[config.mk]
export PLATFORM = ihp-sg13g2
export DESIGN_NAME = lcd_rx_decode
export DESIGN_NICKNAME = d
export VERILOG_FILES = /design/src/rtl/lcd_pkg.sv /design/src/rtl/lcd_rx_decode.sv
export SDC_FILE = /design/constraint.sdc
export NUM_CORES = 1
export LEC_CHECK = 0
export BUFFER_PORTS_ARGS = -buffer_cell sg13g2_buf_4
export CAP_MARGIN = 20
export CELL_PAD_IN_SITES_DETAIL_PLACEMENT = 0
export CELL_PAD_IN_SITES_GLOBAL_PLACEMENT = 1
export CORE_AREA = 18 18 81 84
export DETAILED_ROUTE_END_ITERATION = 16
export DIE_AREA = 0 0 99 102
export MAX_ROUTING_LAYER = Metal4
export PLACE_DENSITY = 0.35
export SYNTH_ARGS = -nofsm -noshare
export SYNTH_HDL_FRONTEND = slang
export SYNTH_SLANG_ARGS = --single-unit
[constraint.sdc]
create_clock -name vclk -period 0.8
set_clock_uncertainty 0.2 [all_clocks]
set_input_delay 0.08 -clock vclk [all_inputs]
set_output_delay 0.08 -clock vclk [all_outputs]
set_load 0.05 [all_outputs]
[src/rtl/lcd_pkg.sv]
// Shared definitions for the HD44780-style LCD receive model.
// Holds the opcode-class base values, DDRAM geometry, blank character,
// the decoded command-class enum and the cursor-step helper.
package lcd_pkg;

  localparam int         DDRAM_DEPTH = 32;
  localparam logic [6:0] LINE2_BASE  = 7'h40;
  localparam logic [7:0] BLANK_CHAR  = 8'h20;

  // Lowest opcode of each command class; the class of a command byte is
  // set by its most significant 1 bit.
  localparam logic [7:0] CMD_CLEAR   = 8'h01;
  localparam logic [7:0] CMD_HOME    = 8'h02;
  localparam logic [7:0] CMD_ENTRY   = 8'h04;
  localparam logic [7:0] CMD_DISPLAY = 8'h08;
  localparam logic [7:0] CMD_SHIFT   = 8'h10;
  localparam logic [7:0] CMD_FUNC    = 8'h20;
  localparam logic [7:0] CMD_CGRAM   = 8'h40;
  localparam logic [7:0] CMD_DDRAM   = 8'h80;

  typedef enum logic [3:0] {
    CLS_NOP,
    CLS_DATA,
    CLS_CLEAR,
    CLS_HOME,
    CLS_ENTRY,
    CLS_DISPLAY,
    CLS_SHIFT,
    CLS_FUNC,
    CLS_CGRAM,
    CLS_DDRAM,
    CLS_INVALID
  } cmd_class_e;

  // The 32 cells form one ring (line 1 = 0-15, line 2 = 16-31), so plain
  // 5-bit wrap gives 15->16, 31->0, 16->15 and 0->31.
  function automatic logic [4:0] cursor_step(input logic [4:0] cur,
                                             input logic       inc);
    return inc ? cur + 5'd1 : cur - 5'd1;
  endfunction

endpackage

[src/rtl/lcd_rx_decode.sv]
// Combinational classifier for one LCD bus transfer.
// Ports:
//   rs         in  1  0 = command byte, 1 = character data
//   data       in  8  byte on the bus
//   cls        out    command class (data, clear, home, entry, display,
//                     shift, function, CGRAM, DDRAM, invalid or no-op)
//   ddram_addr out 5  cursor target for a valid set-DDRAM-address command
module lcd_rx_decode
  import lcd_pkg::*;
(
  input  logic       rs,
  input  logic [7:0] data,
  output cmd_class_e cls,
  output logic [4:0] ddram_addr
);

  always_comb begin
    cls        = CLS_NOP;
    ddram_addr = '0;
    if (rs) begin
      cls = CLS_DATA;
    end else if (data >= CMD_DDRAM) begin
      // Only 0x00-0x0F (line 1) and 0x40-0x4F (line 2) exist on a 2x16 panel.
      if (data[6:4] == 3'b000) begin
        cls        = CLS_DDRAM;
        ddram_addr = {1'b0, data[3:0]};
      end else if (data[6:4] == LINE2_BASE[6:4]) begin
        cls        = CLS_DDRAM;
        ddram_addr = {1'b1, data[3:0]};
      end else begin
        cls = CLS_INVALID;
      end
    end else if (data >= CMD_CGRAM) begin
      cls = CLS_CGRAM;
    end else if (data >= CMD_FUNC) begin
      cls = CLS_FUNC;
    end else if (data >= CMD_SHIFT) begin
      cls = CLS_SHIFT;
    end else if (data >= CMD_DISPLAY) begin
      cls = CLS_DISPLAY;
    end else if (data >= CMD_ENTRY) begin
      cls = CLS_ENTRY;
    end else if (data >= CMD_HOME) begin
      cls = CLS_HOME;
    end else if (data == CMD_CLEAR) begin
      cls = CLS_CLEAR;
    end
  end

endmodule

[ihp-sg13g2_excerpts/config.mk]
# Excerpt of ihp-sg13g2/config.mk
# A value set with ?= is a default, which the design's own settings replace.
export DONT_USE_CELLS += \
sg13g2_lgcp_1 \
sg13g2_sighold \
sg13g2_slgcp_1 \
sg13g2_dfrbp_2
export MIN_ROUTING_LAYER    ?= Metal2
export MAX_ROUTING_LAYER    ?= Metal5
[ihp-sg13g2_excerpts/tech.lef]
# Excerpt of ihp-sg13g2/lef/sg13g2_tech.lef
LAYER Metal2
  TYPE ROUTING ;
  DIRECTION VERTICAL ;
  PITCH 0.48 ;
  WIDTH 0.20 ;
END Metal2
LAYER Metal3
  TYPE ROUTING ;
  DIRECTION HORIZONTAL ;
  PITCH 0.42 ;
  WIDTH 0.20 ;
END Metal3
LAYER Metal4
  TYPE ROUTING ;
  DIRECTION VERTICAL ;
  PITCH 0.48 ;
  WIDTH 0.20 ;
END Metal4
LAYER Metal5
  TYPE ROUTING ;
  DIRECTION HORIZONTAL ;
  PITCH 0.42 ;
  WIDTH 0.20 ;
END Metal5
# Excerpt of ihp-sg13g2/lef/sg13g2_stdcell.lef
SITE CoreSite
  CLASS CORE ;
  SIZE 0.48 BY 3.78 ;
END CoreSite
[ihp-sg13g2_excerpts/setRC.tcl]
# Excerpt of ihp-sg13g2/setRC.tcl
# kohm/um and pF/um, for estimates until the routed wires are extracted.
set_layer_rc -layer Metal2 -resistance 2.53519E-03 -capacitance 1.69121E-04
set_layer_rc -layer Metal3 -resistance 1.54329E-03 -capacitance 1.82832E-04
set_layer_rc -layer Metal4 -resistance 6.31424E-04 -capacitance 1.66454E-04
set_layer_rc -layer Metal5 -resistance 6.84051E-04 -capacitance 8.57431E-05
set_wire_rc -signal -resistance 2.07259E-03 -capacitance 1.73072E-04
set_wire_rc -clock -resistance 2.48603E-03 -capacitance 1.44812E-04
[ihp-sg13g2_excerpts/cells.lib]
/* An excerpt, not the whole library; the values are those that the flow read. Cells: for some kinds
   of gate, the type with the most instances after synthesis (run 1). Some cells of the worst setup
   path after synthesis (run 1) are included. Delay tables are given for some arcs of that path, cut
   to the rows and columns near its slews and loads. Where several tables fit an arc's edges, the
   slowest sets its delay; tables that set no delay on this path are left out. Everything else is
   left out. */
/* ihp-sg13g2/lib/sg13g2_stdcell_typ_1p20V_25C.lib */
library (sg13g2_stdcell_typ_1p20V_25C) {
  delay_model : table_lookup;
  capacitive_load_unit (1,pf);
  leakage_power_unit : "1pW";
  time_unit : "1ns";
  voltage_unit : "1V";
  input_threshold_pct_fall : 50;
  input_threshold_pct_rise : 50;
  nom_temperature : 25;
  nom_voltage : 1.2;
  output_threshold_pct_fall : 50;
  output_threshold_pct_rise : 50;
  slew_lower_threshold_pct_fall : 20;
  slew_lower_threshold_pct_rise : 20;
  slew_upper_threshold_pct_fall : 80;
  slew_upper_threshold_pct_rise : 80;
  operating_conditions (sg13g2_stdcell_typ_1p20V_25C) {
    process : 1;
    temperature : 25;
    voltage : 1.2;
  }
  lu_table_template (TIMING_DELAY_7x7ds1) {
    variable_1 : input_net_transition;
    variable_2 : total_output_net_capacitance;
  }
  cell (sg13g2_a221oi_1) {
    area : 14.5152;
    cell_leakage_power : 157.856;
    pin (Y) {
      direction : "output";
      function : "!((A1*A2)+(B1*B2)+C1)";
      timing () {
        related_pin : "B2";
        timing_sense : negative_unate;
        timing_type : combinational;
        when : "(A1 * !A2 * B1 * !C1)";
        cell_rise (TIMING_DELAY_7x7ds1) {
          index_1 ("0.0186, 0.0966");
          index_2 ("0.039, 0.0648");
          values ( \
            "0.444153, 0.670791", \
            "0.475176, 0.70241" \
          );
        }
      }
    }
    pin (A1) {
      direction : "input";
      capacitance : 0.00296655;
    }
    pin (A2) {
      direction : "input";
      capacitance : 0.00300247;
    }
    pin (B1) {
      direction : "input";
      capacitance : 0.00292453;
    }
    pin (B2) {
      direction : "input";
      capacitance : 0.00302059;
    }
    pin (C1) {
      direction : "input";
      capacitance : 0.0028559;
    }
  }
  cell (sg13g2_and2_1) {
    area : 9.072;
    cell_leakage_power : 137.61;
    pin (X) {
      direction : "output";
      function : "(A*B)";
    }
    pin (A) {
      direction : "input";
      capacitance : 0.00254256;
    }
    pin (B) {
      direction : "input";
      capacitance : 0.00253612;
    }
  }
  cell (sg13g2_inv_4) {
    area : 10.8864;
    cell_leakage_power : 251.89;
    pin (Y) {
      direction : "output";
      function : "!(A)";
    }
    pin (A) {
      direction : "input";
      capacitance : 0.0112211;
    }
  }
  cell (sg13g2_nor3_1) {
    area : 9.072;
    cell_leakage_power : 95.0841;
    pin (Y) {
      direction : "output";
      function : "!(A+B+C)";
      timing () {
        related_pin : "A";
        timing_sense : negative_unate;
        timing_type : combinational;
        cell_rise (TIMING_DELAY_7x7ds1) {
          index_1 ("0.0186, 0.0966");
          index_2 ("0.001, 0.0234, 0.039");
          values ( \
            "0.0767666, 0.275602, 0.412142", \
            "0.10234, 0.302984, 0.439952" \
          );
        }
      }
    }
    pin (A) {
      direction : "input";
      capacitance : 0.00301098;
    }
    pin (B) {
      direction : "input";
      capacitance : 0.00302226;
    }
    pin (C) {
      direction : "input";
      capacitance : 0.00289876;
    }
  }
  cell (sg13g2_o21ai_1) {
    area : 9.072;
    cell_leakage_power : 126.64;
    pin (Y) {
      direction : "output";
      function : "!((A1+A2)*B1)";
      timing () {
        related_pin : "B1";
        timing_sense : negative_unate;
        timing_type : combinational;
        when : "(!A1 * A2)";
        cell_fall (TIMING_DELAY_7x7ds1) {
          index_1 ("0.0186, 0.0966");
          index_2 ("0.001, 0.0234, 0.039");
          values ( \
            "0.0305325, 0.125421, 0.189685", \
            "0.0513187, 0.164905, 0.230136" \
          );
        }
      }
    }
    pin (A1) {
      direction : "input";
      capacitance : 0.00337155;
    }
    pin (A2) {
      direction : "input";
      capacitance : 0.0033406;
    }
    pin (B1) {
      direction : "input";
      capacitance : 0.00320963;
    }
  }
}
# ---- Word level (Yosys, flattened, before mapping)
# Cells that the tools add are included.
dict set report word_totals {
  word_cells 25
  register_bits 0
  out_inout_bits 9
  in_bits 9
}
dict set report classes {
  eq_ne 2
  muxes 15
  magnitude_cmp 7
  n_reduce_logical 1
}
# op n
set op_table {}
lappend op_table {{two-way mux 5 bit} 4}
lappend op_table {{two-way mux 3 bit} 4}
lappend op_table {{two-way mux 4 bit} 3}
lappend op_table {{equality test 8 x 1 -> 1 bit, second input constant} 1}
lappend op_table {{>= comparator 8 x 2 -> 1 bit, second input constant} 1}
lappend op_table {{>= comparator 8 x 3 -> 1 bit, second input constant} 1}
lappend op_table {{>= comparator 8 x 4 -> 1 bit, second input constant} 1}
lappend op_table {{>= comparator 8 x 5 -> 1 bit, second input constant} 1}
lappend op_table {{>= comparator 8 x 6 -> 1 bit, second input constant} 1}
lappend op_table {{>= comparator 8 x 7 -> 1 bit, second input constant} 1}
lappend op_table {{>= comparator 8 bit, second input constant} 1}
lappend op_table {{two-way mux 2 bit} 4}
lappend op_table {{equality test 3 bit, second input constant} 1}
lappend op_table {{logical NOT 3 bit} 1}

# ---- Logic depth before layout (Yosys ltp)
# Gate-level depths: netlist (run 1).
dict set report depth {
  depth_word 10
  mapped_depth 3
}

# ---- Least setup slack after synthesis (run 1)
# No wires, ideal clock.
dict set report synth_timing {
  kind {input -> output}
  startpoint {in data[7]}
  endpoint {out cls[1]}
  path_stages 3
  slack_ns -0.257
  n_path_buf 0
  arrival_ns 0.777
  required_time_ns 0.520
  cell_sequence {nor3_1 > o21ai_1 > a221oi_1}
}
dict set report synth_via {
  elab_chain_len 10
}
# element line
set synth_lines {}
lappend synth_lines {{from (decl)} lcd_rx_decode.sv:12} ;# input logic [7:0] data,
lappend synth_lines {{branches (longest 8 deep; another with >= comparator 8 x 2 -> 1 bit)} -}
lappend synth_lines {{two-way mux 4 bit (*)} lcd_rx_decode.sv:22} ;# end else if (data >= CMD_DDRAM) begin
lappend synth_lines {{two-way mux 4 bit (*)} lcd_rx_decode.sv:20} ;# if (rs) begin
lappend synth_lines {{to (decl)} lcd_rx_decode.sv:13} ;# output cmd_class_e cls,
# Every way passes the cells marked *.

# ---- Worst setup path after layout (run 1)
dict set report layout_timing {
  startpoint {in data[2]}
  endpoint {out cls[1]}
}
# The elaborated chain is that of the path after synthesis.

# ---- Use of the excerpt's cells after synthesis (run 1)
# cell_type n area_um2
set synth_cell_usage {}
lappend synth_cell_usage {and2_1 5 45.4}
lappend synth_cell_usage {a221oi_1 2 29.0}
lappend synth_cell_usage {nor3_1 2 18.1}
lappend synth_cell_usage {o21ai_1 2 18.1}
lappend synth_cell_usage {inv_4 1 10.9}
lappend synth_cell_usage {{types not in the excerpt (7)} 8 81.6}
lappend synth_cell_usage {{all cells} 20 203.2}

# ---- Worst setup path after synthesis (run 1), arc by arc
# No wires, ideal clock.
dict set report synth_launch {
  kind {input -> output}
  input_arrival_ns 0.0800
}
# cell_type pins edges input_transition_ns fanout output_load_pF cell_delay_ns out_arrival_ns
set synth_path_arcs {}
lappend synth_path_arcs {nor3_1 {A -> Y} {fall -> rise} 0.0000 1 0.0033 0.0910 0.1710}
lappend synth_path_arcs {o21ai_1 {B1 -> Y} {rise -> fall} 0.0801 1 0.0030 0.0565 0.2275}
lappend synth_path_arcs {a221oi_1 {B2 -> Y} {fall -> rise} 0.0413 1 0.0500 0.5499 0.7774}
dict set report synth_path_end {
  arrival_ns 0.7774
  required_time_ns 0.5200
  slack_ns -0.2574
}

==> results of run 1 <==
-- metal layers --
layer	GRT usage, %	share of wire [%]
Metal2	3.95	54
Metal3	2.68	46
Metal4	0	0
Metal5	-	0
-- through the flow --
stage / setup slack [ns] / area, sq um / utilization, % / cells / setup TNS (ns)
after floorplan: -0.221 / 227 / - / 20 / -0.323
after global placement: -0.170 / 561 / 14.0 / 48 / -1.26
after detailed placement: -0.175 / 561 / 14.0 / 48 / -1.27
after CTS: -0.115 / 746 / 18.6 / 51 / -0.806
after global routing: -0.169 / 831 / 20.7 / 51 / -1.25
final: -0.102 / 831 / 20.7 / 51 / -0.782
-- what timing repair did --
| action | CTS | global route |
|---|---|---|
| pin swaps | 10 | 10 |
| setup endpoints to repair | 9 | 9 |
| setup buffers | 3 | 0 |
| gates resized for setup | 17 | 7 |
-- final cells by class --
| type | count | area, sq um |
|---|---|---|
| Inverter | 2 | 16.3 |
| Multi-Input combinational cell | 18 | 229 |
| Timing Repair Buffer | 31 | 586 |
| Fill cell | 295 | 3180 |
-- synthesized netlist by cell type --
master / count / area [sq um]
nor2_1: 2 / 14.5
nor2b_1: 1 / 9.07
nor4_2: 1 / 21.8
o21ai_1: 2 / 18.1
a21oi_1: 1 / 9.07
and2_1: 5 / 45.4
nor4_1: 1 / 10.9
or2_2: 1 / 10.9
inv_4: 1 / 10.9
nor3_1: 2 / 18.1
inv_1: 1 / 5.44
a221oi_1: 2 / 29.0
-- cell usage in the layout, fill, tap and decap left out, drive strengths merged --
master	synthesis	final
a21oi	1	1
a221oi	2	2
and2	5	5
buf	0	31
inv	2	2
nor2	2	2
nor2b	1	1
nor3	2	2
nor4	2	2
o21ai	2	2
or2	1	1
-- power by group through the flow --
stage | clock network (mW) | logic (mW) | registers, mW
after floorplan | 0 | 0.0451 | 0
after global placement | 0 | 0.116 | 0
after detailed placement | 0 | 0.115 | 0
after CTS | 0 | 0.150 | 0
after global routing | 0 | 0.178 | 0
-- cells by family after synthesis --
family | count (synthesis) | share of synthesized area [%]
compound gates | 5 | 27.7
buf+inv | 2 | 8.04
simple gates | 13 | 64.3
-- final timing paths --
path	start	endpoint	slack (ns)	depth (start not counted)
worst max-delay path	data[2]	cls[1]	-0.10	5
worst min-delay path	data[3]	ddram_addr[3]	0.19	3
==> results by group, run 1 <==
Global routing
  • Wire length of the first global-routing pass: 1.80 mm
  • Antenna violations before repair: 0
  • GRT Overall Usage: 2.25%
  • Global-route congestion overflow total: 0
  • Pin count of the biggest net entering global routing: 6
  • Via count of the first global-routing pass: 284

Power
  • Comb power frac: 99.9%
  • Fraction of power spent switching nets: 38.8%
  • Sum of internal, switching and leakage power: approximately 170 uW
  • Total combinational power: 168 uW
  • Net Sw Power: 65.4 uW
  • Top power group: combinational cells
  • Max VDD drop: approximately 0.0008 V
  • Sequential power share: 0%
  • Internal: 103 uW
  • P_leak: 209 nW
  • Power drawn by the sequential cells: 0 uW
  • Pwr dens: between 200 and 250 mW/mm^2

Route
  • Router iterations before antenna repair: 2
  • Total number of vias: 230
  • DRT antenna net count: 0
  • Average vias per placed instance: 4.51
  • DR WL Metal4: 0 um
  • DR WL/cell: 23.0 um
  • Routed length on Metal2: 632 um
  • DRT iter0 DRCs: 10
  • Wire length reported by the detailed router: approximately 1.2 mm
  • Routed wire length on Metal3: 542 um
  • DRC viols: 0

Floorplan
  • Die ar.: 0.0101 sq mm
  • Initial core utilization: under 10%
  • Width of the die: 99 um
  • Area of the core region: around 0.004 sq mm
  • Number of placement rows: 17
  • Chip Height: 102 um
  • Inserted tap cell count: 0
  • Boundary Pins: 18

Critical path
  • Crit-path max FO: 4
  • Cell at the slowest stage of the critical path: buf_4
  • Data arrival at the endpoint of the critical path: roughly 0.62 ns
  • Capturing element type of the critical path: output pin
  • Data required time of the critical path: 0.52 ns
  • Critical path start-end classification: in2out
  • CP bufs+invs: 2
  • CP startpoint kind: input pin
  • CP top delay family: buffers and inverters
  • Cells along the critical path: buf_8 > nor3_2 > o21ai_1 > a221oi_1 > buf_4
  • Largest incremental delay on the critical path: 0.17 ns

Place
  • Gp weighted congestion: around 0.57
  • Buffers on Ports: 18
  • HPWL after detailed placement: 1.06 mm

Finish
  • Fraction of layout instances using a drive strength above 1: 66.7%
  • FF/Latch Area: 0 sq um
  • Number of flip-flops and latches: 0
  • NumNets Final: 62
  • Clock buffer cells: 0
  • Layout area overhead: 309%
  • Number of inserted diodes: 0

Timing
  • Final worst path period need: 0.902 ns
  • Pin slew with the least headroom to its limit: 0.211 ns
  • Count of final max-slew check failures: 0
  • Number of max-fanout violations in the final report: 0
  • F_max: 1110 MHz
  • Minimum setup slack in the final design: -0.102 ns
  • RSZ-0062 raised after global routing: true
  • Worst max-slew margin expressed relative to the limit: 91.6%
  • Worst slack on hold paths: 0.186 ns
  • Total count of hold-check failures in the final report: 0
  • Final period util: 113%
  • Final number of setup-violating endpoints: 9

Synth
  • Post-synthesis sequential area ratio: 0%
  • Mapped cell area: 203 sq um
  • Synthesized netlist net count: 29
  • Syn Inst Count: 20
  • Synth Warn #: 0
  • Mean cell area of the mapped netlist: 10.2 sq um
  • Distinct cell type count after synthesis: 12

Run status
  • Violations in the final reports: setup timing
  • Result of the run: finished with violations

Clock network
  • CTS hold repair buffers: 0

Run
  • Reported max-cap violation count: 0

Min path
  • Worst min-delay path class: in2out
Note: power is estimated with default switching activity, not from simulation.
==> run 2, diff against run 1 <==
Settings changed: PLACE_DENSITY 0.35 to 0.34.
Clock period 0.8 ns to 0.9 ns, I/O delays scaled along.
==> results by group, run 2 (same netlist as run 1, synthesis figures left out) <==
Finish
  • NumNets Final: 61 (-1.6%)
  • Most common cell after layout, fill and taps aside: buf_8
  • Layout area overhead: 344%
  • Clock buffer cells: 0 (unchanged)
  • Total non-filler cell area in the finished layout: 902 sq um (+8.5%)
  • FF/Latch Area: 0 sq um (unchanged)
  • Commonest cells after routing, fill and taps aside: 8 x buf_8, 7 x buf_16, 7 x buf_1, 6 x buf_4, 4 x and2_1
  • Number of flip-flops and latches: 0 (unchanged)
  • Non-Filler Instances: 50 (-2.0%)
  • Fraction of layout instances using a drive strength above 1: 66.0% (-0.67 points)
  • Number of inserted diodes: 0 (unchanged)
  • Filler cells: 287 (-2.7%)

Global routing
  • Via count of the first global-routing pass: 274 (-3.5%)
  • Wire length of the first global-routing pass: 1.71 mm (-4.8%)
  • Pin count of the biggest net entering global routing: 6 (unchanged)
  • Antenna violations before repair: 0 (unchanged)
  • GRT Overall Usage: 2.06% (-0.19 points)
  • Global-route congestion overflow total: 0 (unchanged)

Floorplan
  • Area of the core region: 0.00401 sq mm (unchanged)
  • Width of the die: 99 um (unchanged)
  • Inserted tap cell count: 0 (unchanged)
  • Initial core utilization: 5.07% (unchanged)
  • Number of placement rows: 17 (unchanged)
  • Boundary Pins: 18 (unchanged)
  • Die ar.: 0.0101 sq mm (unchanged)
  • Chip Height: 102 um (unchanged)

Min path
  • Worst min-delay path class: in2out

Power
  • Comb power frac: 99.9% (about the same)
  • Net Sw Power: 58.5 uW (-10%)
  • Max VDD drop: 0.000656 V (-19%)
  • Power drawn by the sequential cells: 0 uW
  • Top power group: combinational cells
  • Sum of internal, switching and leakage power: 164 uW (-2.9%)
  • Total combinational power: 163 uW (-3%)
  • Fraction of power spent switching nets: 35.8% (-3.0 points)
  • Sequential power share: 0% (unchanged)
  • Internal: 105 uW (+1.8%)
  • P_leak: 207 nW (-0.76%)
  • Pwr dens: 181 mW/mm^2 (-11%)

Route
  • Router iterations before antenna repair: 4 (+2)
  • DR WL Metal4: 0 um (unchanged)
  • Routed length on Metal2: 555 um (-12%)
  • DRC viols: 0 (unchanged)
  • Average vias per placed instance: 4.68 (+3.8%)
  • Wire length reported by the detailed router: 1.19 mm (+1.3%)
  • Total number of vias: 234 (+1.7%)
  • Uppermost routed layer: Metal3
  • DRT iter0 DRCs: 11 (+1)
  • Routed wire length on Metal3: 635 um (+17%)
  • DR WL/cell: 23.8 um (+3.3%)
  • DRT antenna net count: 0 (unchanged)

Critical path
  • Data required time of the critical path: 0.61 ns (+0.09 ns)
  • CP top delay family: buffers and inverters
  • Crit-path max FO: 3 (-1)
  • Critical path start-end classification: in2out
  • Cells along the critical path: buf_16 > nor3_2 > o21ai_1 > a221oi_1 > buf_4
  • Data arrival at the endpoint of the critical path: 0.63 ns (about the same)
  • Capturing element type of the critical path: output pin
  • Largest incremental delay on the critical path: 0.18 ns (about the same)
  • CP bufs+invs: 2 (unchanged)
  • CP startpoint kind: input pin
  • Cell at the slowest stage of the critical path: buf_4

Timing
  • Minimum setup slack in the final design: -0.0189 ns (+0.0832 ns)
  • Final worst path period need: 0.919 ns
  • Number of max-fanout violations in the final report: 0 (unchanged)
  • Count of final max-slew check failures: 0 (unchanged)
  • Final number of setup-violating endpoints: 2 (-7)
  • Total count of hold-check failures in the final report: 0 (unchanged)
  • F_max: 1090 MHz
  • Pin slew with the least headroom to its limit: 0.151 ns (-0.0598 ns)
  • Worst max-slew margin expressed relative to the limit: 94.0% (+2.4 points)
  • Final period util: 102%
  • RSZ-0062 raised after global routing: true
  • Worst slack on hold paths: 0.211 ns (+0.0252 ns)

Place
  • Cells after DPL: 46 (-4.2%)
  • HPWL after detailed placement: 1.04 mm (-1.8%)
  • Cell area reported after detailed placement: 539 sq um (-3.9%)
  • Gp weighted congestion: 0.582 (+1.8%)
  • Buffers on Ports: 18 (unchanged)

Run status
  • Result of the run: finished with violations
  • Violations in the final reports: setup timing

Clock network
  • CTS hold repair buffers: 0 (unchanged)

Run
  • Reported max-cap violation count: 0 (unchanged)
==> run 2: changes by cell type in the layout (fill, tap and decap cells not counted), sizes merged <==
cell | previous run | this run
buf | 31 | 30
==> run 2: timing repair <==
item                                    in CTS  in global routing
pin swaps                                    7                 11
gates resized for setup                     19                 12
endpoints found under the setup margin       8                  8
setup buffers                                3                  1
==> run 2: power groups by stage <==
| stage | Sequential, mW | Clock (mW) | Combinational [mW] |
|---|---|---|---|
| CTS | 0 | 0 | 0.137 |
| detailed placement | 0 | 0 | 0.0988 |
| floorplan | 0 | 0 | 0.0393 |
| global route | 0 | 0 | 0.173 |
| global placement | 0 | 0 | 0.100 |
==> run 2: cell type report <==
cell class                 count  area (sq um)  share of cell area [%]
inverter                       2          18.1                    2.01
multi-input combinational     18           221                    24.5
timing repair buffer          30           662                    73.4
==> run 2: per-layer routing <==
| metal | global-route usage, % | up-vias |
|---|---|---|
| Metal2 | 3.20 | 100 |
| Metal5 | - | - |
| Metal4 | 0 | 0 |
| Metal3 | 2.79 | 0 |
| Metal1 | - | 134 |
==> run 2: final timing paths <==
check,startpoint,endpoint,slack [ns],depth (start not counted)
max,data[7],cls[1],-0.02,5
min,data[3],ddram_addr[3],0.21,3
==> run 2: metrics by stage <==
step	setup TNS [ns]	util (%)	setup WS [ns]
4_1_cts	-0.0698	19.0	-0.0434
3_3_place_gp	-0.418	13.4	-0.0695
6_report	-0.0197	22.5	-0.0189
2_1_floorplan	-0.163	-	-0.141
5_1_grt	-0.224	22.5	-0.0641
3_5_place_dp	-0.413	13.4	-0.0748
==> run 3, diff against run 2 <==
Settings changed: PLACE_DENSITY 0.34 to 0.35, TNS_END_PERCENT set to 10.
Clock period 0.9 ns to 0.8 ns, I/O delays scaled along.
==> results by group, run 3 (same netlist as run 1, synthesis figures left out) <==
Place
  • Buffers on Ports: 18 (unchanged)
  • Cells after DPL: 45 (-2.2%)
  • Pre-CTS WS: -0.201 ns (-0.127 ns)
  • Cell area reported after detailed placement: 523 sq um (-3.0%)
  • Gp weighted congestion: 0.595 (+2.1%)
  • HPWL after detailed placement: 1.03 mm (-1.2%)

Critical path
  • Data required time of the critical path: 0.52 ns (-0.09 ns)
  • Data arrival at the endpoint of the critical path: 0.60 ns (-0.03 ns)
  • CP bufs+invs: 3 (+1)
  • Crit-path max FO: 3 (unchanged)
  • Cells along the critical path: buf_16 > buf_1 > or2_2 > o21ai_1 > buf_4
  • CP startpoint kind: input pin
  • CP top delay family: buffers and inverters
  • Critical path start-end classification: in2out
  • Capturing element type of the critical path: output pin
  • Worst setup path start: data[7]
  • Largest incremental delay on the critical path: 0.15 ns (-0.03 ns)
  • Cell at the slowest stage of the critical path: buf_4

Min path
  • Worst hold path startpoint: data[0]
  • Worst min-delay path class: in2out

Power
  • Sequential power share: 0% (unchanged)
  • Comb power frac: 99.9% (about the same)
  • Top power group: combinational cells
  • Power drawn by the sequential cells: 0 uW
  • Pwr dens: 198 mW/mm^2 (+9.1%)
  • P_leak: 213 nW (+2.7%)
  • Fraction of power spent switching nets: 42.1% (+6.4 points)
  • Max VDD drop: 0.000659 V (+0.49%)
  • Net Sw Power: 60.4 uW (+3.1%)
  • Total combinational power: 143 uW (-12%)
  • Internal: 82.7 uW (-21%)

Timing
  • RSZ-0062 raised after global routing: true
  • Pin slew with the least headroom to its limit: 0.142 ns (-0.00908 ns)
  • Count of final max-slew check failures: 0 (unchanged)
  • Total count of hold-check failures in the final report: 0 (unchanged)
  • F_max: ~1100 MHz
  • Worst slack on hold paths: 0.195 ns (-0.0169 ns)
  • Final number of setup-violating endpoints: 9 (+7)
  • Setup TNS: -0.559 ns (-0.539 ns)
  • Final worst path period need: about 0.9 ns
  • Minimum setup slack in the final design: -0.0770 ns (-0.0581 ns)
  • Final period util: 110%
  • Number of max-fanout violations in the final report: 0 (unchanged)
  • Worst max-slew margin expressed relative to the limit: 94.3% (+0.36 points)

Route
  • Wire length reported by the detailed router: 1.13 mm (-5.3%)
  • Router iterations before antenna repair: 2 (-2)
  • Average vias per placed instance: 4.60 (-1.8%)
  • DR WL Metal4: 0 um (unchanged)
  • DRC viols: 0 (unchanged)
  • Routed length on Metal2: 490 um (-12%)
  • DR WL/cell: 24.0 um (+0.75%)
  • DRT iter0 DRCs: 37 (+26)
  • DRT antenna net count: 0 (unchanged)
  • Total number of vias: 216 (-7.7%)
  • Routed wire length on Metal3: 637 um (+0.31%)

Finish
  • Number of flip-flops and latches: 0 (unchanged)
  • Layout area overhead: 256%
  • NumNets Final: 58 (-4.9%)
  • Fraction of layout instances using a drive strength above 1: 55.3% (-11 points)
  • Non-Filler Instances: 47 (-6.0%)
  • Clock buffer cells: 0 (unchanged)
  • Commonest cells after routing, fill and taps aside: 8 x buf_8, 8 x buf_1, 7 x buf_4, 4 x and2_1, 3 x buf_16
  • Number of inserted diodes: 0 (unchanged)
  • Filler cells: 303 (+5.6%)
  • Total area of multi-input combinational cells: 214 sq um (-3.3%)
  • FF/Latch Area: 0 sq um (unchanged)
  • Total non-filler cell area in the finished layout: 724 sq um (-20%)

Floorplan
  • Area of the core region: 0.00401 sq mm (unchanged)
  • Chip Height: 102 um (unchanged)
  • Width of the die: 99 um (unchanged)
  • Initial core utilization: 5.07% (unchanged)
  • Inserted tap cell count: 0 (unchanged)
  • Die ar.: 0.0101 sq mm (unchanged)
  • Number of placement rows: 17 (unchanged)
  • Boundary Pins: 18 (unchanged)

Global routing
  • Pin count of the biggest net entering global routing: 6 (unchanged)
  • Global-route congestion overflow total: 0 (unchanged)
  • Antenna violations before repair: 0 (unchanged)
  • Via count of the first global-routing pass: 268 (-2.2%)
  • GRT Overall Usage: 2.13% (+0.072 points)
  • Wire length of the first global-routing pass: 1.77 mm (+3.4%)

Run status
  • Violations in the final reports: setup timing
  • Result of the run: finished with violations

Clock network
  • CTS hold repair buffers: 0 (unchanged)

Run
  • Reported max-cap violation count: 0 (unchanged)
[run 3: cell types whose count changed in the layout (fill, tap and decap cells not counted)]
cell and delta:
nor2_2 -2, buf_1 +1, buf_2 -1, inv_2 -1, nor2_1 +2, inv_1 +1
buf_4 +1, buf_16 -4
[run 3: power by group through the flow]
stage                     Combinational, mW  Sequential (mW)  Clock (mW)
after floorplan                      0.0436                0           0
after global placement                0.111                0           0
after detailed placement              0.110                0           0
after CTS                             0.143                0           0
after global routing                  0.152                0           0
[run 3: final timing paths]
check             to  depth (start not counted)
max           cls[0]                          5
min    ddram_addr[0]                          3
[run 3: routing by layer]
layer / vias up / global-route usage (%) / part of all wire, %
Metal2: 87 / 3.06 / 43
Metal3: 0 / 3.08 / 57
Metal1: 129 / - / -
Metal5: - / - / 0
Metal4: 0 / 0 / 0
[run 3: area by class of cell]
type,instances,share of cell area (%)
Inverter,2,2.26
Timing Repair Buffer,27,68.2
Multi-Input combinational cell,18,29.6
[run 3: per-stage QoR]
stage / util (%) / power (mW)
2_1_floorplan: - / 0.0436
3_3_place_gp: 13.0 / 0.111
3_5_place_dp: 13.0 / 0.110
4_1_cts: 17.8 / 0.143
5_1_grt: 18.1 / 0.152
6_report: 18.1 / 0.143
[run 3: timing repair]
| action | CTS | global route |
|---|---|---|
| setup endpoints to repair | 9 | 9 |
| gates resized for setup | 15 | 2 |
| setup buffers | 2 | 0 |
| pin swaps | 8 | 1 |
